`src/rtl/dc_arb_pkg.sv`:
```
`default_nettype none
// ============================================================================
// Package     : dc_arb_pkg
// Description : Shared types and AXI constant fields for the two-requester
//               AXI read arbiter.
// Revision    : 1.0 - initial release
// ============================================================================
package dc_arb_pkg;

    // Arbiter FSM states
    typedef enum logic [0:0] {
        IDLE  = 1'b0,
        ISSUE = 1'b1
    } arb_state_t;

    // Requester index: 0 = layer-0 fetch, 1 = second layer / cursor fetch
    typedef logic req_idx_t;

    // Fixed AR channel fields
    localparam logic [1:0] AXI_BURST_INCR  = 2'b01;
    localparam logic       AXI_LOCK_NONE   = 1'b0;
    localparam logic [3:0] AXI_CACHE_NONE  = 4'h0;
    localparam logic [2:0] AXI_PROT_NONE   = 3'h0;
    localparam logic [3:0] AXI_QOS_NONE    = 4'h0;
    localparam logic [3:0] AXI_REGION_NONE = 4'h0;

endpackage : dc_arb_pkg
`default_nettype wire

```
`src/rtl/dc_rr_grant2.sv`:
```
`default_nettype none
// ============================================================================
// Module      : dc_rr_grant2
// Description : Two-way grant selector. Produces a one-hot grant from the
//               eligibility vector, using either round-robin (the requester
//               that did not win last time wins a tie) or fixed priority
//               with requester 0 highest.
// Revision    : 1.0 - initial release
// ============================================================================
module dc_rr_grant2
    import dc_arb_pkg::*;
#(
    parameter bit PRIORITY_MODE = 1'b0
) (
    input  logic [1:0] i_elig,
    input  req_idx_t   i_last_grant,
    output logic [1:0] o_grant
);

    // Resolve ties; a single eligible requester is always granted
    always_comb begin
        o_grant = 2'b00;
        if (i_elig == 2'b11) begin
            if (PRIORITY_MODE || (i_last_grant == 1'b1)) begin
                o_grant = 2'b01;
            end else begin
                o_grant = 2'b10;
            end
        end else begin
            o_grant = i_elig;
        end
    end

endmodule : dc_rr_grant2
`default_nettype wire

```
`src/rtl/dc_axi_read_arbiter.sv`:
```
`default_nettype none
// ============================================================================
// Module      : dc_axi_read_arbiter
// Description : Shares one AXI read master between two fetch requesters.
//               Arbitrates AR requests, tags each burst with an ID whose
//               LSB is the requester index, routes R beats back by ID and
//               tracks outstanding bursts per requester. Beats that match
//               no requester with outstanding work are drained and flagged.
// Revision    : 1.0 - initial release
// ============================================================================
module dc_axi_read_arbiter
    import dc_arb_pkg::*;
#(
    parameter int         AXI_ARADDR_WIDTH = 32,
    parameter int         AXI_DATA_WIDTH   = 16,
    parameter logic [2:0] READ_DATA_SIZE   = 3'd1,
    parameter int         MAX_OUTSTANDING  = 4,
    parameter logic [6:0] ID_BASE          = 7'h0,
    parameter bit         PRIORITY_MODE    = 1'b0
) (
    input  logic                        clk,
    input  logic                        rst,
    input  logic                        en,
    // Requester 0
    input  logic [AXI_ARADDR_WIDTH-1:0] s0_araddr,
    input  logic [7:0]                  s0_arlen,
    input  logic                        s0_arvalid,
    output logic                        s0_arready,
    output logic [AXI_DATA_WIDTH-1:0]   s0_rdata,
    output logic [1:0]                  s0_rresp,
    output logic                        s0_rlast,
    output logic                        s0_rvalid,
    input  logic                        s0_rready,
    // Requester 1
    input  logic [AXI_ARADDR_WIDTH-1:0] s1_araddr,
    input  logic [7:0]                  s1_arlen,
    input  logic                        s1_arvalid,
    output logic                        s1_arready,
    output logic [AXI_DATA_WIDTH-1:0]   s1_rdata,
    output logic [1:0]                  s1_rresp,
    output logic                        s1_rlast,
    output logic                        s1_rvalid,
    input  logic                        s1_rready,
    // AXI master AR channel
    output logic [7:0]                  m_axi_arid,
    output logic [AXI_ARADDR_WIDTH-1:0] m_axi_araddr,
    output logic [7:0]                  m_axi_arlen,
    output logic [2:0]                  m_axi_arsize,
    output logic [1:0]                  m_axi_arburst,
    output logic                        m_axi_arlock,
    output logic [3:0]                  m_axi_arcache,
    output logic [2:0]                  m_axi_arprot,
    output logic [3:0]                  m_axi_arqos,
    output logic [3:0]                  m_axi_arregion,
    output logic                        m_axi_arvalid,
    input  logic                        m_axi_arready,
    // AXI master R channel
    input  logic [7:0]                  m_axi_rid,
    input  logic [AXI_DATA_WIDTH-1:0]   m_axi_rdata,
    input  logic [1:0]                  m_axi_rresp,
    input  logic                        m_axi_rlast,
    input  logic                        m_axi_rvalid,
    output logic                        m_axi_rready,
    // Status
    output logic                        idle,
    output logic                        err_orphan
);

    localparam int                c_cnt_w   = $clog2(MAX_OUTSTANDING + 1);
    localparam logic [c_cnt_w-1:0] c_cnt_max = c_cnt_w'(MAX_OUTSTANDING);
    localparam logic [c_cnt_w-1:0] c_cnt_one = c_cnt_w'(1);

    arb_state_t                  r_state;
    arb_state_t                  w_state_next;
    req_idx_t                    r_last_grant;
    req_idx_t                    r_gidx;
    logic [AXI_ARADDR_WIDTH-1:0] r_araddr;
    logic [7:0]                  r_arlen;
    logic [7:0]                  r_arid;
    logic [c_cnt_w-1:0]          r_cnt0;
    logic [c_cnt_w-1:0]          r_cnt1;
    logic                        r_err_orphan;

    logic [1:0] w_elig;
    logic [1:0] w_grant;
    logic       w_load;
    logic       w_accept;
    logic       w_hit0;
    logic       w_hit1;
    logic       w_orphan;
    logic       w_inc0;
    logic       w_inc1;
    logic       w_dec0;
    logic       w_dec1;

    // A requester at its outstanding limit is not eligible
    assign w_elig[0] = s0_arvalid && (r_cnt0 < c_cnt_max);
    assign w_elig[1] = s1_arvalid && (r_cnt1 < c_cnt_max);

    dc_rr_grant2 #(
        .PRIORITY_MODE (PRIORITY_MODE)
    ) u_grant (
        .i_elig       (w_elig),
        .i_last_grant (r_last_grant),
        .o_grant      (w_grant)
    );

    // FSM state register; state only advances while enabled
    always_ff @(posedge clk or posedge rst) begin
        if (rst) begin
            r_state <= IDLE;
        end else if (en) begin
            r_state <= w_state_next;
        end
    end

    // FSM next state: IDLE captures a winner, ISSUE waits for the fabric
    always_comb begin
        w_state_next = r_state;
        w_load       = 1'b0;
        w_accept     = 1'b0;
        if (en) begin
            case (r_state)
                IDLE: begin
                    if (|w_grant) begin
                        w_load       = 1'b1;
                        w_state_next = ISSUE;
                    end
                end
                ISSUE: begin
                    if (m_axi_arready) begin
                        w_accept     = 1'b1;
                        w_state_next = IDLE;
                    end
                end
                default: w_state_next = IDLE;
            endcase
        end
    end

    // Capture the granted request; remember the winner once the AR is accepted
    always_ff @(posedge clk or posedge rst) begin
        if (rst) begin
            r_araddr     <= '0;
            r_arlen      <= '0;
            r_arid       <= {ID_BASE, 1'b0};
            r_gidx       <= 1'b0;
            r_last_grant <= 1'b1;
        end else begin
            if (w_load) begin
                r_araddr <= w_grant[1] ? s1_araddr : s0_araddr;
                r_arlen  <= w_grant[1] ? s1_arlen : s0_arlen;
                r_arid   <= {ID_BASE, w_grant[1]};
                r_gidx   <= w_grant[1];
            end
            if (w_accept) begin
                r_last_grant <= r_gidx;
            end
        end
    end

    // Requester handshake is the single IDLE cycle in which it is captured
    assign s0_arready = w_load && w_grant[0];
    assign s1_arready = w_load && w_grant[1];

    assign m_axi_arid     = r_arid;
    assign m_axi_araddr   = r_araddr;
    assign m_axi_arlen    = r_arlen;
    assign m_axi_arsize   = READ_DATA_SIZE;
    assign m_axi_arburst  = AXI_BURST_INCR;
    assign m_axi_arlock   = AXI_LOCK_NONE;
    assign m_axi_arcache  = AXI_CACHE_NONE;
    assign m_axi_arprot   = AXI_PROT_NONE;
    assign m_axi_arqos    = AXI_QOS_NONE;
    assign m_axi_arregion = AXI_REGION_NONE;
    assign m_axi_arvalid  = (r_state == ISSUE);

    // A beat belongs to a requester only if its ID matches and it has bursts in flight
    assign w_hit0   = m_axi_rvalid && (m_axi_rid[7:1] == ID_BASE) && !m_axi_rid[0] && (r_cnt0 != '0);
    assign w_hit1   = m_axi_rvalid && (m_axi_rid[7:1] == ID_BASE) &&  m_axi_rid[0] && (r_cnt1 != '0);
    assign w_orphan = m_axi_rvalid && !w_hit0 && !w_hit1;

    assign s0_rvalid = w_hit0;
    assign s1_rvalid = w_hit1;
    assign s0_rdata  = m_axi_rdata;
    assign s1_rdata  = m_axi_rdata;
    assign s0_rresp  = m_axi_rresp;
    assign s1_rresp  = m_axi_rresp;
    assign s0_rlast  = m_axi_rlast;
    assign s1_rlast  = m_axi_rlast;

    // Orphan beats are always accepted so they cannot wedge the fabric
    assign m_axi_rready = w_hit0 ? s0_rready : (w_hit1 ? s1_rready : 1'b1);

    assign w_inc0 = w_accept && (r_gidx == 1'b0);
    assign w_inc1 = w_accept && (r_gidx == 1'b1);
    assign w_dec0 = en && w_hit0 && s0_rready && m_axi_rlast;
    assign w_dec1 = en && w_hit1 && s1_rready && m_axi_rlast;

    // Outstanding-burst counters; a simultaneous issue and completion cancel
    always_ff @(posedge clk or posedge rst) begin
        if (rst) begin
            r_cnt0 <= '0;
            r_cnt1 <= '0;
        end else if (en) begin
            case ({w_inc0, w_dec0})
                2'b10:   r_cnt0 <= r_cnt0 + c_cnt_one;
                2'b01:   r_cnt0 <= r_cnt0 - c_cnt_one;
                default: r_cnt0 <= r_cnt0;
            endcase
            case ({w_inc1, w_dec1})
                2'b10:   r_cnt1 <= r_cnt1 + c_cnt_one;
                2'b01:   r_cnt1 <= r_cnt1 - c_cnt_one;
                default: r_cnt1 <= r_cnt1;
            endcase
        end
    end

    // Sticky orphan flag, cleared only by reset
    always_ff @(posedge clk or posedge rst) begin
        if (rst) begin
            r_err_orphan <= 1'b0;
        end else if (en && w_orphan) begin
            r_err_orphan <= 1'b1;
        end
    end

    assign err_orphan = r_err_orphan;
    assign idle       = (r_state == IDLE) && (r_cnt0 == '0) && (r_cnt1 == '0);

endmodule : dc_axi_read_arbiter
`default_nettype wire

```
`config.mk`:
```
export PLATFORM = ihp-sg13g2
export DESIGN_NAME = dc_axi_read_arbiter
export DESIGN_NICKNAME = d
export VERILOG_FILES = /design/src/rtl/dc_arb_pkg.sv /design/src/rtl/dc_rr_grant2.sv /design/src/rtl/dc_axi_read_arbiter.sv
export SDC_FILE = /design/constraint.sdc
export NUM_CORES = 1
export LEC_CHECK = 0
export BUFFER_PORTS_ARGS = -buffer_cell sg13g2_buf_2
export CORE_MARGIN = 20
export CORE_UTILIZATION = 40
export CTS_CLUSTER_DIAMETER = 150
export CTS_CLUSTER_SIZE = 6
export DETAILED_ROUTE_END_ITERATION = 16
export PLACE_DENSITY = 0.77
export SLEW_MARGIN = 20
export SYNTH_ARGS = -nofsm -noshare
export SYNTH_HDL_FRONTEND = slang
export SYNTH_HIERARCHICAL = 1
export SYNTH_SLANG_ARGS = --single-unit
```
`constraint.sdc`:
```
create_clock -name clk -period 1.65 [get_ports clk]
set_input_delay 0 -clock clk [delete_from_list [all_inputs] [get_ports clk]]
set_output_delay 0 -clock clk [all_outputs]
set_load 0.01 [all_outputs]
```
`ihp-sg13g2_excerpts/config.mk`:
```
# Excerpt of ihp-sg13g2/config.mk
# The design's config.mk overrides what is set with ?=.
export DONT_USE_CELLS += \
sg13g2_lgcp_1 \
sg13g2_sighold \
sg13g2_slgcp_1 \
sg13g2_dfrbp_2
export IO_PLACER_V ?= Metal2
export IO_PLACER_H ?= Metal3
export MIN_ROUTING_LAYER    ?= Metal2
export MAX_ROUTING_LAYER    ?= Metal5
```
`ihp-sg13g2_excerpts/tech.lef`:
```
# Excerpt of ihp-sg13g2/lef/sg13g2_tech.lef
LAYER Metal1
  TYPE ROUTING ;
  DIRECTION HORIZONTAL ;
  PITCH 0.42 ;
  WIDTH 0.16 ;
END Metal1
LAYER Metal2
  TYPE ROUTING ;
  DIRECTION VERTICAL ;
  PITCH 0.48 ;
  WIDTH 0.20 ;
END Metal2
LAYER Metal3
  TYPE ROUTING ;
  DIRECTION HORIZONTAL ;
  PITCH 0.42 ;
  WIDTH 0.20 ;
END Metal3
LAYER Metal4
  TYPE ROUTING ;
  DIRECTION VERTICAL ;
  PITCH 0.48 ;
  WIDTH 0.20 ;
END Metal4
LAYER Metal5
  TYPE ROUTING ;
  DIRECTION HORIZONTAL ;
  PITCH 0.42 ;
  WIDTH 0.20 ;
END Metal5
# Excerpt of ihp-sg13g2/lef/sg13g2_stdcell.lef
SITE CoreSite
  CLASS CORE ;
  SIZE 0.48 BY 3.78 ;
END CoreSite
```
`ihp-sg13g2_excerpts/setRC.tcl`:
```
# Excerpt of ihp-sg13g2/setRC.tcl
# Resistance in kohm and capacitance in pF, per um of wire. Final timing uses extracted values instead.
set_layer_rc -layer Metal2 -resistance 2.53519E-03 -capacitance 1.69121E-04
set_layer_rc -layer Metal3 -resistance 1.54329E-03 -capacitance 1.82832E-04
set_layer_rc -layer Metal4 -resistance 6.31424E-04 -capacitance 1.66454E-04
set_layer_rc -layer Metal5 -resistance 6.84051E-04 -capacitance 8.57431E-05
set_wire_rc -signal -resistance 2.07259E-03 -capacitance 1.73072E-04
set_wire_rc -clock -resistance 2.48603E-03 -capacitance 1.44812E-04
```
`ihp-sg13g2_excerpts/cells.lib`:
```
/* Parts of the Liberty data used for synthesis and timing (excerpt, values as in the source). It
   holds, for a selection of cell families, the type with the most total area after synthesis (run
   1). Some cells of the worst setup path after layout (run 1) are included. Some of that path's
   arcs have their delay table, in full. The other tables are samples, cut to their first index
   points. Everything else is left out. */
/* ihp-sg13g2/lib/sg13g2_stdcell_typ_1p20V_25C.lib */
library (sg13g2_stdcell_typ_1p20V_25C) {
  delay_model : table_lookup;
  capacitive_load_unit (1,pf);
  leakage_power_unit : "1pW";
  time_unit : "1ns";
  voltage_unit : "1V";
  input_threshold_pct_fall : 50;
  input_threshold_pct_rise : 50;
  nom_temperature : 25;
  nom_voltage : 1.2;
  output_threshold_pct_fall : 50;
  output_threshold_pct_rise : 50;
  slew_lower_threshold_pct_fall : 20;
  slew_lower_threshold_pct_rise : 20;
  slew_upper_threshold_pct_fall : 80;
  slew_upper_threshold_pct_rise : 80;
  operating_conditions (sg13g2_stdcell_typ_1p20V_25C) {
    process : 1;
    temperature : 25;
    voltage : 1.2;
  }
  power_lut_template (POWER_7x7ds1) {
    variable_1 : input_transition_time;
    variable_2 : total_output_net_capacitance;
  }
  lu_table_template (TIMING_DELAY_7x7ds1) {
    variable_1 : input_net_transition;
    variable_2 : total_output_net_capacitance;
  }
  power_lut_template (passive_POWER_7x1ds1) {
    variable_1 : input_transition_time;
  }
  cell (sg13g2_a21oi_1) {
    area : 9.072;
    cell_leakage_power : 114.477;
    pin (Y) {
      direction : "output";
      function : "!((A1*A2)+B1)";
      max_capacitance : 0.3;
      timing () {
        related_pin : "A2";
        timing_sense : negative_unate;
        timing_type : combinational;
        cell_fall (TIMING_DELAY_7x7ds1) {
          index_1 ("0.0186, 0.0966, 0.174, 0.3294, 0.6408, 1.263, 2.5074");
          index_2 ("0.001, 0.0234, 0.039, 0.0648, 0.108, 0.18, 0.3");
          values ( \
            "0.0437264, 0.138243, 0.202253, 0.307777, 0.484323, 0.777835, 1.26719", \
            "0.0725252, 0.175583, 0.240124, 0.345771, 0.522307, 0.816419, 1.30523", \
            "0.0914559, 0.207923, 0.275062, 0.381905, 0.558629, 0.85247, 1.34211", \
            "0.117786, 0.261257, 0.336195, 0.449849, 0.629933, 0.924408, 1.41415", \
            "0.153592, 0.344823, 0.436272, 0.566693, 0.762833, 1.06775, 1.55973", \
            "0.200996, 0.46861, 0.587389, 0.752247, 0.983912, 1.32493, 1.84301", \
            "0.265774, 0.637842, 0.805929, 1.027, 1.32473, 1.73945, 2.33171" \
          );
        }
      }
      internal_power () {
        related_pin : "B1";
        rise_power (POWER_7x7ds1) {
          index_1 ("0.0186, 0.0966");
          index_2 ("0.001, 0.0234, 0.039");
          values ( \
            "0.00220478, 0.00264468, 0.0026041", \
            "0.00214634, 0.00240001, 0.00244723" \
          );
        }
      }
    }
    pin (A1) {
      direction : "input";
      capacitance : 0.00301392;
      rise_capacitance : 0.00298592;
      fall_capacitance : 0.00304192;
    }
    pin (A2) {
      direction : "input";
      capacitance : 0.00304949;
      rise_capacitance : 0.00309582;
      fall_capacitance : 0.00300316;
    }
    pin (B1) {
      direction : "input";
      capacitance : 0.00287829;
      rise_capacitance : 0.0029488;
      fall_capacitance : 0.00280779;
    }
  }
  cell (sg13g2_buf_1) {
    area : 7.2576;
    cell_leakage_power : 110.317;
    pin (X) {
      direction : "output";
      function : "A";
      max_capacitance : 0.3;
    }
    pin (A) {
      direction : "input";
      capacitance : 0.00226339;
      rise_capacitance : 0.00229273;
      fall_capacitance : 0.00223405;
    }
  }
  cell (sg13g2_dfrbpq_1) {
    area : 48.9888;
    cell_leakage_power : 510.516;
    pin (Q) {
      direction : "output";
      function : "IQ";
      max_capacitance : 0.3;
      timing () {
        related_pin : "CLK";
        timing_sense : non_unate;
        timing_type : rising_edge;
        cell_fall (TIMING_DELAY_7x7ds1) {
          index_1 ("0.0186, 0.0966, 0.174, 0.3294, 0.6408, 1.263, 2.5074");
          index_2 ("0.001, 0.0234, 0.039, 0.0648, 0.108, 0.18, 0.3");
          values ( \
            "0.154285, 0.209118, 0.243731, 0.300859, 0.396453, 0.555453, 0.820278", \
            "0.191894, 0.246853, 0.281603, 0.338701, 0.434144, 0.593605, 0.857955", \
            "0.217177, 0.272107, 0.306819, 0.363899, 0.459339, 0.618299, 0.883161", \
            "0.253708, 0.308658, 0.343414, 0.400468, 0.495945, 0.654813, 0.919667", \
            "0.304544, 0.359502, 0.394272, 0.451322, 0.546755, 0.705678, 0.97054", \
            "0.373717, 0.428682, 0.463415, 0.520528, 0.615938, 0.774976, 1.03977", \
            "0.460282, 0.51517, 0.549932, 0.607023, 0.702482, 0.861511, 1.12629" \
          );
        }
      }
    }
    pin (CLK) {
      direction : "input";
      capacitance : 0.00276968;
      rise_capacitance : 0.00296935;
      fall_capacitance : 0.00253673;
      internal_power () {
        rise_power (passive_POWER_7x1ds1) {
          index_1 ("0.0186, 0.0966, 0.174");
          values ( \
            "0.0110468, 0.0106605, 0.0106869" \
          );
        }
      }
    }
    pin (D) {
      direction : "input";
      capacitance : 0.00141962;
      rise_capacitance : 0.00140953;
      fall_capacitance : 0.00142972;
    }
    pin (RESET_B) {
      direction : "input";
      capacitance : 0.00508666;
      rise_capacitance : 0.00509659;
      fall_capacitance : 0.00507838;
    }
    ff (IQ,IQN) {
      clear : "RESET_B'";
      clocked_on : "CLK";
      next_state : "D";
    }
  }
  cell (sg13g2_inv_1) {
    area : 5.4432;
    pin (Y) {
      direction : "output";
      function : "!(A)";
      max_capacitance : 0.3;
      timing () {
        related_pin : "A";
        timing_sense : negative_unate;
        timing_type : combinational;
        cell_fall (TIMING_DELAY_7x7ds1) {
          index_1 ("0.0186, 0.0966, 0.174, 0.3294, 0.6408, 1.263, 2.5074");
          index_2 ("0.001, 0.0234, 0.039, 0.0648, 0.108, 0.18, 0.3");
          values ( \
            "0.0198838, 0.0721482, 0.106608, 0.163526, 0.258838, 0.417664, 0.68239", \
            "0.0396842, 0.11785, 0.155482, 0.21366, 0.309006, 0.467732, 0.732414", \
            "0.0504068, 0.151895, 0.196172, 0.259858, 0.357974, 0.517016, 0.781368", \
            "0.0639681, 0.20284, 0.259958, 0.33725, 0.447722, 0.613551, 0.87889", \
            "0.0825663, 0.278092, 0.355484, 0.457674, 0.59548, 0.788178, 1.07181", \
            "0.10692, 0.382434, 0.493138, 0.633677, 0.820791, 1.06594, 1.40599", \
            "0.138582, 0.518518, 0.678865, 0.883179, 1.1421, 1.4823, 1.92415" \
          );
        }
      }
    }
    pin (A) {
      direction : "input";
      capacitance : 0.00286745;
      rise_capacitance : 0.0029192;
      fall_capacitance : 0.00281571;
    }
  }
  cell (sg13g2_nor2b_1) {
    area : 9.072;
    cell_leakage_power : 130.258;
    pin (Y) {
      direction : "output";
      function : "!(A+!B_N)";
      max_capacitance : 0.3;
    }
    pin (A) {
      direction : "input";
      capacitance : 0.00292348;
      rise_capacitance : 0.00299738;
      fall_capacitance : 0.00284958;
    }
    pin (B_N) {
      direction : "input";
      capacitance : 0.00226593;
      rise_capacitance : 0.00229613;
      fall_capacitance : 0.00223574;
    }
  }
  cell (sg13g2_xnor2_1) {
    area : 14.5152;
    cell_leakage_power : 194.767;
    pin (Y) {
      direction : "output";
      function : "!(A^B)";
      max_capacitance : 0.3;
    }
    pin (A) {
      direction : "input";
      capacitance : 0.00562179;
      rise_capacitance : 0.00565498;
      fall_capacitance : 0.0055886;
    }
    pin (B) {
      direction : "input";
      capacitance : 0.00508831;
      rise_capacitance : 0.00510961;
      fall_capacitance : 0.00506701;
    }
  }
}
```
# The excerpt's cells in the synthesized netlist (run 1)
[synth_cell_usage]
columns = ["lib_cell", "count", "total_area_um2"]
rows = [
  ["dfrbpq_1", 50, 2449.4],
  ["a21oi_1", 83, 753.0],
  ["buf_1", 84, 609.6],
  ["nor2b_1", 42, 381.0],
  ["xnor2_1", 6, 87.1],
  ["inv_1", 9, 49.0],
  ["other types (18)", 90, 800.2],
  ["total", 364, 5129.3],
]

# Cell delays on the worst setup path of the routed design (run 1)
# With extracted wires. A load is pins plus wire; the timer also models wire resistance, so a delay can differ from the table's value at that load.
[layout_launch]
path_type = "register to register"
launch_clk_at_ns = 0.2290
[layout_arcs]
columns = ["lib_cell", "arc", "edges", "input_wire_delay_ns", "input_transition_ns", "fanout", "output_load_pF", "arc_delay_ns"]
rows = [
  ["dfrbpq_1", "CLK -> Q", "rise -> fall", 0.0000, 0.0484, 3, 0.0160, 0.2052],
  ["nor2b_1", "A -> Y", "fall -> rise", 0.0001, 0.0569, 2, 0.0086, 0.0935],
  ["inv_1", "A -> Y", "rise -> fall", 0.0001, 0.0913, 1, 0.0030, 0.0451],
  ["a21oi_1", "B1 -> Y", "fall -> rise", 0.0000, 0.0292, 3, 0.0103, 0.1040],
  ["buf_1", "A -> X", "rise -> rise", 0.0001, 0.1088, 7, 0.0304, 0.1717],
  ["buf_1", "A -> X", "rise -> rise", 0.0007, 0.1298, 8, 0.0291, 0.1742],
  ["buf_1", "A -> X", "rise -> rise", 0.0003, 0.1247, 8, 0.0280, 0.1698],
  ["buf_1", "A -> X", "rise -> rise", 0.0002, 0.1204, 8, 0.0311, 0.1771],
  ["nor2b_1", "A -> Y", "rise -> fall", 0.0002, 0.1328, 1, 0.0035, 0.0581],
  ["a21oi_1", "B1 -> Y", "fall -> rise", 0.0000, 0.0386, 1, 0.0049, 0.0749],
  ["a21oi_1", "A2 -> Y", "rise -> fall", 0.0001, 0.0685, 1, 0.0023, 0.0680],
]
[layout_path_end]
arrival_time_ns = 1.5723
required_ns = 1.7631
path_slack_ns = 0.1908

==> results of run 1 <==
layout make-up:
class	count	area, um2
multi-input cells	218	1998
clock buffers	9	130.6
repair buffers	223	2232
fillers	687	5271
tie cells	28	203.2
clock inverters	6	32.66
inverters	9	48.99
flip-flops and latches	50	2449
cell usage after synthesis:
library cell / number / area, um2
and3_1: 1 / 12.70
tiehi: 1 / 7.258
a21oi_1: 83 / 753.0
dfrbpq_1: 50 / 2449
xor2_1: 2 / 29.03
xnor2_1: 6 / 87.09
or3_1: 3 / 38.10
nand3_1: 2 / 18.14
mux2_1: 4 / 72.58
nor2b_1: 42 / 381.0
a21o_1: 1 / 12.70
o21ai_1: 3 / 27.22
tielo: 1 / 7.258
nor3_1: 4 / 36.29
and2_1: 2 / 18.14
nor4_2: 1 / 21.77
buf_1: 84 / 609.6
nand4_1: 3 / 32.66
nor2_1: 47 / 341.1
buf_2: 1 / 9.072
nand2_1: 6 / 43.55
inv_1: 9 / 48.99
nand2b_1: 4 / 36.29
or2_1: 4 / 36.29
state kept, by name (all words and copies together), names as in the netlist:
| name | flops |
|---|---|
| m_axi_arvalid | 1 |
| r_cnt0 | 3 |
| m_axi_arlen | 8 |
| r_last_grant | 1 |
| err_orphan | 1 |
| r_cnt1 | 3 |
| m_axi_araddr | 32 |
| m_axi_arid | 1 |
power breakdown:
part | switching [mW] | internal (mW)
logic | 0.859 | 0.735
clock network | 0.262 | 0.212
registers | 0.220 | 2.41
total | 1.34 | 3.35
routing by layer:
layer / part of all wire, % / vias to the layer above / track usage, %
Metal5: 0 / - / 0
Metal4: 1.1 / 0 / 0.1165
Metal3: 41 / 38 / 11.29
Metal2: 58 / 1184 / 20.12
Metal1: - / 1493 / -
through the flow:
stage | hold WS (ns) | power (mW) | instances | setup WS, ns
2_1_floorplan | 0.06692 | 3.482 | 390 | 0.4791
3_3_place_gp | 0.00005415 | 4.131 | 491 | 0.2671
3_5_place_dp | 0.00005415 | 4.198 | 491 | 0.2124
4_1_cts | 0.00005415 | 4.731 | 541 | 0.1956
5_1_grt | 0.0001123 | 4.995 | 543 | 0.007854
6_report | 0.00001203 | 4.694 | 543 | 0.1908
cells by family after synthesis:
kind of cell              after synthesis  synth area share (%)
muxes                                   4                 1.415
DFF                                    50                 47.75
buffers and inverters                  94                 13.02
xor gates and xnor gates                8                 2.264
and+or+nand+nor                       119                 19.81
other                                   2                0.2830
AOI/OAI and AO/OA                      87                 15.46
worst max-delay path by stage:
stage / startpoint / end / cells after the start
6_report: r_cnt1[2] / m_axi_arlen[6] / 10
4_1_cts: r_cnt1[2] / m_axi_araddr[28] / 10
2_1_floorplan: r_cnt1[2] / m_axi_araddr[17] / 10
5_1_grt: r_cnt1[2] / m_axi_arlen[4] / 10
3_5_place_dp: r_cnt1[2] / m_axi_araddr[28] / 10
3_3_place_gp: r_cnt1[2] / m_axi_arlen[5] / 10
==> results.md, run 1 <==
* Overall routing resource usage at 7.609%
* Area grow syn2layout at 38.31%
* Buf/Inv on CP at 5
* H-tree levels at 3
* Maximum vdd drop at roughly 6.2 mV
* Bufs on Longest Clock Path at 2
* Yosys warns at 4
* Total grt overflow at 0
* Hold crit path type: primary input to primary output
* DRT Wirelength at 13360 um
* Placed wire-length estimate at 10960 um
* RSZ-0062 raised after global routing: false
* Crit path required time at around 1.8 ns
* Util after Layout at about 57%
* Status: finished, final reports clean
* DR iter-0 viols at 93
* Pre-Repair DR Iteration Count at 4
* Clock root buffer: buf_4
* Worst-path clk slew at 0.05 ns
* Number of distinct library cells after synthesis at 24
* Final period util at between 80 and 90%
* CTS tree: built
* Tap Cells at 0
* Die ar. at roughly 0.023 mm2
* Reg2reg path depth at 10
* Final #Nets at approximately 660
* # IOs at between 200 and 250
* Type of origin of the critical path: flip-flop
* I/O Buffers at around 150
* Commonest non-fill, non-tap cell in the layout: buf_2
* CTS Hold Buffers Added at 35
* FP Rows at 29
* Pwr Density at roughly 660 mW/mm2
* Worst-Skew Late Latency at 0.23 ns
* Die width at 153.2 um
* Commonest non-fill, non-tap cells in the layout: buf_2, a21oi_1, dfrbpq_1, nor2_1, nor2b_1
* Critical-path cell list: nor2b_1, inv_1, a21oi_1, buf_1, buf_1, buf_1, buf_1, nor2b_1, a21oi_1, a21oi_1
* Total number of vias at between 2000 and 3000
* Layout cell share with drive strength beyond 1 at a little under 30%
* DRT Metal2 WL at 7715 um
* Crit-path leading delay family: buffers and inverters
* Wirelength per Cell at around 25 um
* Clock sinks at 50
* Hold Path Depth at 0
* Post-Synthesis Cell Area at 0.005129 mm2
* TritonCTS buffer count at 9
* Post-synthesis area per instance at between 10 and 15 um2
* Worst Path Arrival at around 1.6 ns
* Setup crit end kind: flip-flop
* Max-Cap Viols at 0
* Design Area, Final at roughly 0.0071 mm2
* Slew @ Worst Pin at 0.2927 ns
* Placed inst area at about 0.0063 mm2
* Layout Skew at 0.003870 ns
* Hold Startpoint: m_axi_rresp[0]
* Syn Inst Count at roughly 360
* Max stage delay on crit path at between 0.2 and 0.25 ns
* Final TNS setup at 0 ns
* Pin count of the biggest net entering global routing at 9
* Initial Utilization at between 40 and 50%
* Post-CTS sizing at 0
* Worst-path maximum fanout at 8
* Worst Hold Endpoint: s0_rresp[0]
* R2R Setup Slk at ~0.19 ns
* Final Setup Violations at 0
* Metal3 wire length at 5487 um
* R2R Path End: m_axi_arlen[6]
* ANT cells at 0
* Max-fanout violation count at 0
* Slew Viols, Final at 0
* Core area at between 0.01 and 0.015 mm2
* Pleak at about 380 nW
* Relative max-transition margin at ~90%
* Most Frequent Cell on Critical Path: buf_1
* Critical path's slowest cell: dfrbpq_1
* Final Critical Period at approximately 1.5 ns
* Yosys reg bits at 50
* Fmax at 0.6853 GHz
* Final hold violation count at 0
* Global-route wire length before repair at between 20000 and 25000 um
* DR WL Metal4 at between 150 and 200 um
* Die height at about 150 um
* DRC viols at 0
* Vias in the first global route at 2901
* Post-CTS Setup Inserts at 0
* GP Congestion at just under 0.6
* Initial antenna violation count at 0
* Post-DRT Antenna Nets at 0
* Critical path class: flip-flop to flip-flop
* Worst flop-to-flop path startpoint: r_cnt1[2]
* Register area share after synthesis at around 48%
* Via density at 5.000
No activity file was read; power rests on OpenSTA's default activity.
==> run 2, diff against run 1 <==
- ABC_AREA: unset -> 1
- CAP_MARGIN: unset -> 20
==> run 2 against run 1 <==
Against the previous run:
- critical path depth unchanged
- setup slack gained 0.021 ns
- maximum frequency is 1.4% higher
- global-route usage rose by 0.22 points
- sequential power decreased by 3%
- wire length grew 4.9%
- die area grew 1.4%
- utilization decreased by 0.062 points
- power decreased by 3.0%
- critical endpoint is now s0_arready
- largest power group unchanged
==> results.md, run 2 <==
* Status: finished, final reports clean
* ANT cells at 0
* Pre-Repair DR Iteration Count at 4
* Switch share at around 28%
* Fillers at 673
* Clock share of power at approximately a tenth
* Pwr Density at approximately 640 mW/mm2
* Synth cell count leaders: buf_1, dfrbpq_1, nor2_1, o21ai_1, a21oi_1
* # IOs at around 230
* Power Internal at 3.257 mW
* Max FFs per register at 32
* Overall routing resource usage at a little under 8%
* Max-fanout violation count at 0
* Xor/xnor share of the synthesized area at under 10%
* Share of total power in combinational logic at roughly 34%
* Final non-filler cell total at between 500 and 600
* Max-Cap Viols at 0
* Core area at around 0.012 mm2
* Total number of vias at 2878
* Pleak at approximately 390 nW
* Number of distinct library cells after synthesis at 23
* Metal3 wire length at about 5800 um
* Bufs on Longest Clock Path at 2
* Final TNS setup at 0 ns
* Commonest non-fill, non-tap cells in the layout: buf_2, dfrbpq_1, nor2_1, o21ai_1, a21oi_1
* Total grt overflow at 0
* Final period util at around 87%
* Crit path required time at between 1.5 and 2 ns
* Via density at 5.186
* Post-Synthesis Cell Area at ~0.0052 mm2
* Post-CTS sizing at 0
* DR WL Metal4 at approximately 380 um
* Worst Path Arrival at around 1.4 ns
* Initial antenna violation count at 0
* Share of the synthesized area in the top cell type at between 40% and 50%
* Most Used Layer, Global Route: Metal2
* Most area-consuming cells after synthesis: dfrbpq_1, buf_1, o21ai_1
* Slew Viols, Final at 0
* TritonCTS buffer count at 9
* Design Area, Final at around 0.007 mm2
* Placed wire-length estimate at approximately 11000 um
* Die ar. at 0.02381 mm2
* Placed cells at slightly above 500
* Layout cell share with drive strength beyond 1 at ~33%
* Register area share after synthesis at ~47%
* Initial Utilization at 41.90%
* Placed inst area at 0.006389 mm2
* Reg2reg path depth at 10
* CTS tree: built
* Final Critical Period at 1.439 ns
* Worst-path maximum fanout at 8
* H-tree levels at 3
* Type of origin of the critical path: flip-flop
* Yosys reg bits at 50
* Area grow syn2layout at 36.77%
* Critical path class: flip-flop to primary output
* Fmax at between 0.6 and 0.7 GHz
* Relative max-transition margin at 91.13%
* Register share of total power at between 50% and 60%
* Register area at approximately 0.0024 mm2
* Hold crit path type: primary input to primary output
* FP Rows at 29
* CP startpoint: r_cnt1[2]
* Clock root buffer: buf_4
* Synth area leader: dfrbpq_1
* Global-route wire length before repair at ~20000 um
* I/O Buffers at 148
* Die height at between 150 and 200 um
* Vias in the first global route at 2917
* Post-synthesis area per instance at roughly 14 um2
* GP Congestion at approximately 0.60
* Setup crit end kind: primary output
* Worst flop-to-flop path startpoint: r_cnt1[2]
* Largest family of logic cells by synthesized area: simple AND/OR/NAND/NOR gates
* Simple-gate share of the synthesized area at 22.19%
* Layout Skew at about 0.0035 ns
* DR iter-0 viols at about 150
* Tap Cells at 0
* GR Util Metal3 at 11.75%
* Place WS at ~0.25 ns
* RSZ-0062 raised after global routing: false
* Die width at approximately 150 um
* R2R Setup Slk at 0.26 ns
* Yosys warns at 4
* Post-synthesis compound-gate area fraction at about 15%
* Final hold violation count at 0
* DRT Wirelength at 14000 um
* Final #Nets at between 600 and 700
* DRC viols at 0
* Top_reg_cell synth: dfrbpq_1
* Maximum vdd drop at about 14 mV
* Worst-path clk slew at 0.05 ns
* GR Util Metal4 at less than 1%
* Net Switching at between 1 and 1.5 mW
* Most used standard cell by instance count after synthesis: buf_1
* Multiplexer area fraction after synthesis at 0.3472%
* Final Worst Setup Slack at between 0.2 and 0.25 ns
* Pin count of the biggest net entering global routing at 9
* CP endpoint: s0_arready
* Final Setup Violations at 0
* Metal2 Use GR at ~20%
* Area occupied by multi-input gates at slightly above 0.002 mm2
* DRT Metal2 WL at just under 8000 um
* R2R Path End: m_axi_araddr[23]
* Slew @ Worst Pin at roughly 0.22 ns
* Commonest non-fill, non-tap cell in the layout: buf_2
* Worst-Skew Late Latency at ~0.23 ns
* Wirelength per Cell at roughly 25 um
* Clock sinks at 50
* Post-DRT Antenna Nets at 0
* Syn Inst Count at approximately 380
## run 2: changes by cell type after synthesis, moves of 4 or more
cell      before  now
a21oi_1       83   42
nor3_1         4    0
buf_2          1    9
nor2b_1       42    7
nand3_1        2    7
nand2b_1       4   41
nand2_2        0    7
o21ai_1        3   44
or2_1          4    0
nand2_1        6   13
nor2_2         0    8
buf_1         84   76
## run 2: worst max-delay path, cell delays in order (launching register included)
cell      delay [ns]
dfrbpq_1        0.21
nor2b_1         0.11
inv_4           0.05
a21oi_2         0.14
nor2_1          0.10
nor3_2          0.11
buf_2           0.13
buf_1           0.14
inv_1           0.05
nor2b_1         0.06
buf_2           0.09
## run 2: per-stage QoR
step	hold slack, ns	power [mW]	utilization [%]
2_1_floorplan	0.06692	3.392	-
3_3_place_gp	0.00005455	3.991	51.23
3_5_place_dp	0.00005455	4.045	51.23
4_1_cts	0.00005455	4.566	56.86
5_1_grt	0.0001001	4.824	57.31
6_report	0.00001133	4.551	57.31
## run 2: area by class of cell
| type | instances | area share, % |
|---|---|---|
| repair buffers | 220 | 30.82 |
| multi-input cells | 228 | 28.61 |
| clock buffers | 9 | 1.828 |
| clock inverters | 6 | 0.4570 |
| tie cells | 28 | 2.843 |
| inverters | 14 | 1.168 |
| flip-flops and latches | 50 | 34.27 |
## run 2: timing repair
item | 4_1_cts | 5_1_grt
hold buffers | 33 | 3
setup buffers | 0 | 1
hold endpoints to repair | 32 | 3
setup endpoints to repair | 0 | 1
## run 2: power by group through the flow
stage / registers (mW) / clock network (mW) / logic (mW)
after floorplan: 2.63 / 0 / 0.760
after global placement: 2.56 / 0 / 1.43
after detailed placement: 2.57 / 0 / 1.47
after CTS: 2.55 / 0.488 / 1.52
after global routing: 2.59 / 0.531 / 1.70
final: 2.55 / 0.468 / 1.53
## run 2: worst min-delay path by stage
stage,cells past startpoint,slack (ns),from,end
finish,0,0.00001,m_axi_rdata[7],s1_rdata[7]
global route,0,0.0001,m_axi_rresp[1],s0_rresp[1]
CTS,0,0.00005,m_axi_rdata[7],s1_rdata[7]
detailed placement,0,0.00005,m_axi_rdata[7],s1_rdata[7]
global placement,0,0.00005,m_axi_rdata[7],s1_rdata[7]
floorplan,1,0.07,m_axi_rdata[0],s0_rdata[0]
## run 2: cells by family after synthesis
kind of cell,Yosys count
other,2
XOR/XNOR,5
flip-flops,50
AO/OA/AOI/OAI,87
buffers and inverters,99
AND/OR/NAND/NOR,135
multiplexers,1
## run 2: layer usage
metal   part of all wire [%]  up-vias
Metal2                    56     1304
Metal5                     0        -
Metal1                     -     1519
Metal4                   2.7        0
Metal3                    42       55
==> run 3, diff against run 2 <==
- PLACE_DENSITY: 0.77 -> 0.79
==> run 3 against run 2 <==
Against the previous run:
- count of clock-buffer cells in the layout unchanged
- via count down 3.6%
- die area unchanged
- sequential share of layout area up 0.77 points
- clock power up 2%
- wire length down 2.1%
- utilization down 1.3 points
- critical path depth down 1
- maximum frequency up 6.2%
- critical endpoint is now s1_arready
- combinational power about the same
==> results.md, run 3 (same netlist as run 2, synthesis figures left out) <==
* Commonest non-fill, non-tap cells in the layout: buf_2, dfrbpq_1, nor2_1, o21ai_1, a21oi_1
* Maximum vdd drop at 7.974 mV
* DR iter-0 viols at around 150
* DRC viols at 0
* Slew @ Worst Pin at roughly 0.22 ns
* Wirelength per Cell at around 25 um
* Final TNS setup at 0 ns
* Initial antenna violation count at 0
* Pin count of the biggest net entering global routing at 9
* Pleak at 382.9 nW
* FP Rows at 29
* Max FFs per register at 32
* DRT Wirelength at about 14000 um
* Die width at 154.3 um
* GP Congestion at around 0.6
* DR WL Metal4 at roughly 210 um
* Hold crit path type: primary input to primary output
* Clock root buffer: buf_4
* Placed cells at ~500
* Final Setup Violations at 0
* Initial Utilization at 41.90%
* Critical-path cell list: nor2b_1, inv_4, a21oi_2, nor2_1, nor3_2, buf_1, nand2_1, inv_1, buf_2
* Critical path class: flip-flop to primary output
* Vias in the first global route at slightly below 3000
* ANT cells at 0
* Relative max-transition margin at roughly nine tenths
* Clock sinks at 50
* Hold Path Depth at 0
* Final hold violation count at 0
* Die ar. at approximately 0.024 mm2
* Bufs on Longest Clock Path at 2
* Max-Cap Viols at 0
* Pre-Repair DR Iteration Count at 4
* Fillers at between 700 and 800
* Max-fanout violation count at 0
* Total grt overflow at 0
* Total number of vias at about 2800
* RSZ-0062 raised after global routing: false
* Pwr Density at 649.6 mW/mm2
* Placed wire-length estimate at 11370 um
* CTS tree: built
* Post-CTS sizing at 0
* Final non-filler cell total at about 550
* Layout Skew at around 0.0045 ns
* Status: finished, final reports clean
* R2R Setup Slk at about 0.33 ns
* Worst Path Arrival at roughly 1.4 ns
* Final Critical Period at roughly 1.4 ns
* Crit path required time at 1.65 ns
* Via density at just over 5
* H-tree levels at 3
* Final period util at approximately 82%
* Setup crit end kind: primary output
* Worst-path maximum fanout at 7
* Slew Viols, Final at 0
* Metal3 wire length at approximately 5800 um
* Post-DRT Antenna Nets at 0
* Placed inst area at ~0.0064 mm2
* Overall routing resource usage at under 10%
* Tap Cells at 0
* Fmax at 0.7382 GHz
* Global-route wire length before repair at roughly 20000 um
* Max stage delay on crit path at 0.20 ns
* Core area at 0.01247 mm2
* Total power at 4.540 mW
* I/O Buffers at roughly 150
* Type of origin of the critical path: flip-flop
* DRT Metal2 WL at 7693 um
* Area grow syn2layout at 33.75%
* # IOs at around 230
* Worst-Skew Late Latency at roughly 0.23 ns
* Die height at 154.3 um
* Layout cell share with drive strength beyond 1 at around a third
* Critical path's slowest cell: dfrbpq_1
* TritonCTS buffer count at 9
* Design Area, Final at 0.006989 mm2
* Worst-path clk slew at around 0.05 ns
* Commonest non-fill, non-tap cell in the layout: buf_2
* Reg2reg path depth at 9
* WHS at 0.00001200 ns
* Final #Nets at 658
[run 3: cell types whose count changed in the layout (fill, tap and decap cells not counted)]
cell / change
buf_1: +6
buf_2: -6
dlygate4sd3_1: -9
[run 3: metrics by stage]
stage,utilization [%],setup slack (ns)
2_1_floorplan,-,0.5676
3_3_place_gp,51.20,0.3966
3_5_place_dp,51.20,0.3117
4_1_cts,55.78,0.2359
5_1_grt,56.05,0.08608
6_report,56.05,0.2954
[run 3: layout make-up]
class	count	area (um2)	share of cell area, %
flip-flops and latches	50	2449	35.05
repair buffers	211	2045	29.26
multi-input cells	228	2045	29.26
tie cells	28	203.2	2.908
clock buffers	9	130.6	1.869
inverters	14	83.46	1.194
clock inverters	6	32.66	0.4673
[run 3: final timing paths]
path / to / from
max in group asynchronous: m_axi_araddr[8] / rst
hold / removal: s0_rresp[1] / m_axi_rresp[1]
hold reg to reg: err_orphan / err_orphan
setup reg to reg: m_axi_araddr[10] / r_cnt1[2]
min in group asynchronous: m_axi_arlen[5] / rst
setup / recovery: s1_arready / r_cnt1[2]
[run 3: what timing repair did]
action	4_1_cts	5_1_grt
setup buffers	0	0
endpoints found under the hold margin	24	2
hold buffers	25	2
[run 3: per-layer routing]
layer / part of all wire, % / up-vias / GRT usage [%]
Metal5: 0 / - / 0
Metal3: 42 / 48 / 11.62
Metal1: - / 1500 / -
Metal4: 1.6 / 0 / 0.1350
Metal2: 56 / 1226 / 20.19
[run 3: report_power, final]
group	internal, mW	switching (mW)
Clock	0.212	0.266
Combinational	0.680	0.829
Sequential	2.35	0.206
[run 3: critical path: cells and delay by family (launching register included)]
kind	cells	cell delay, ns
flops	1	0.20
buf+inv	4	0.38
simple gates	4	0.44
compound gates	1	0.11
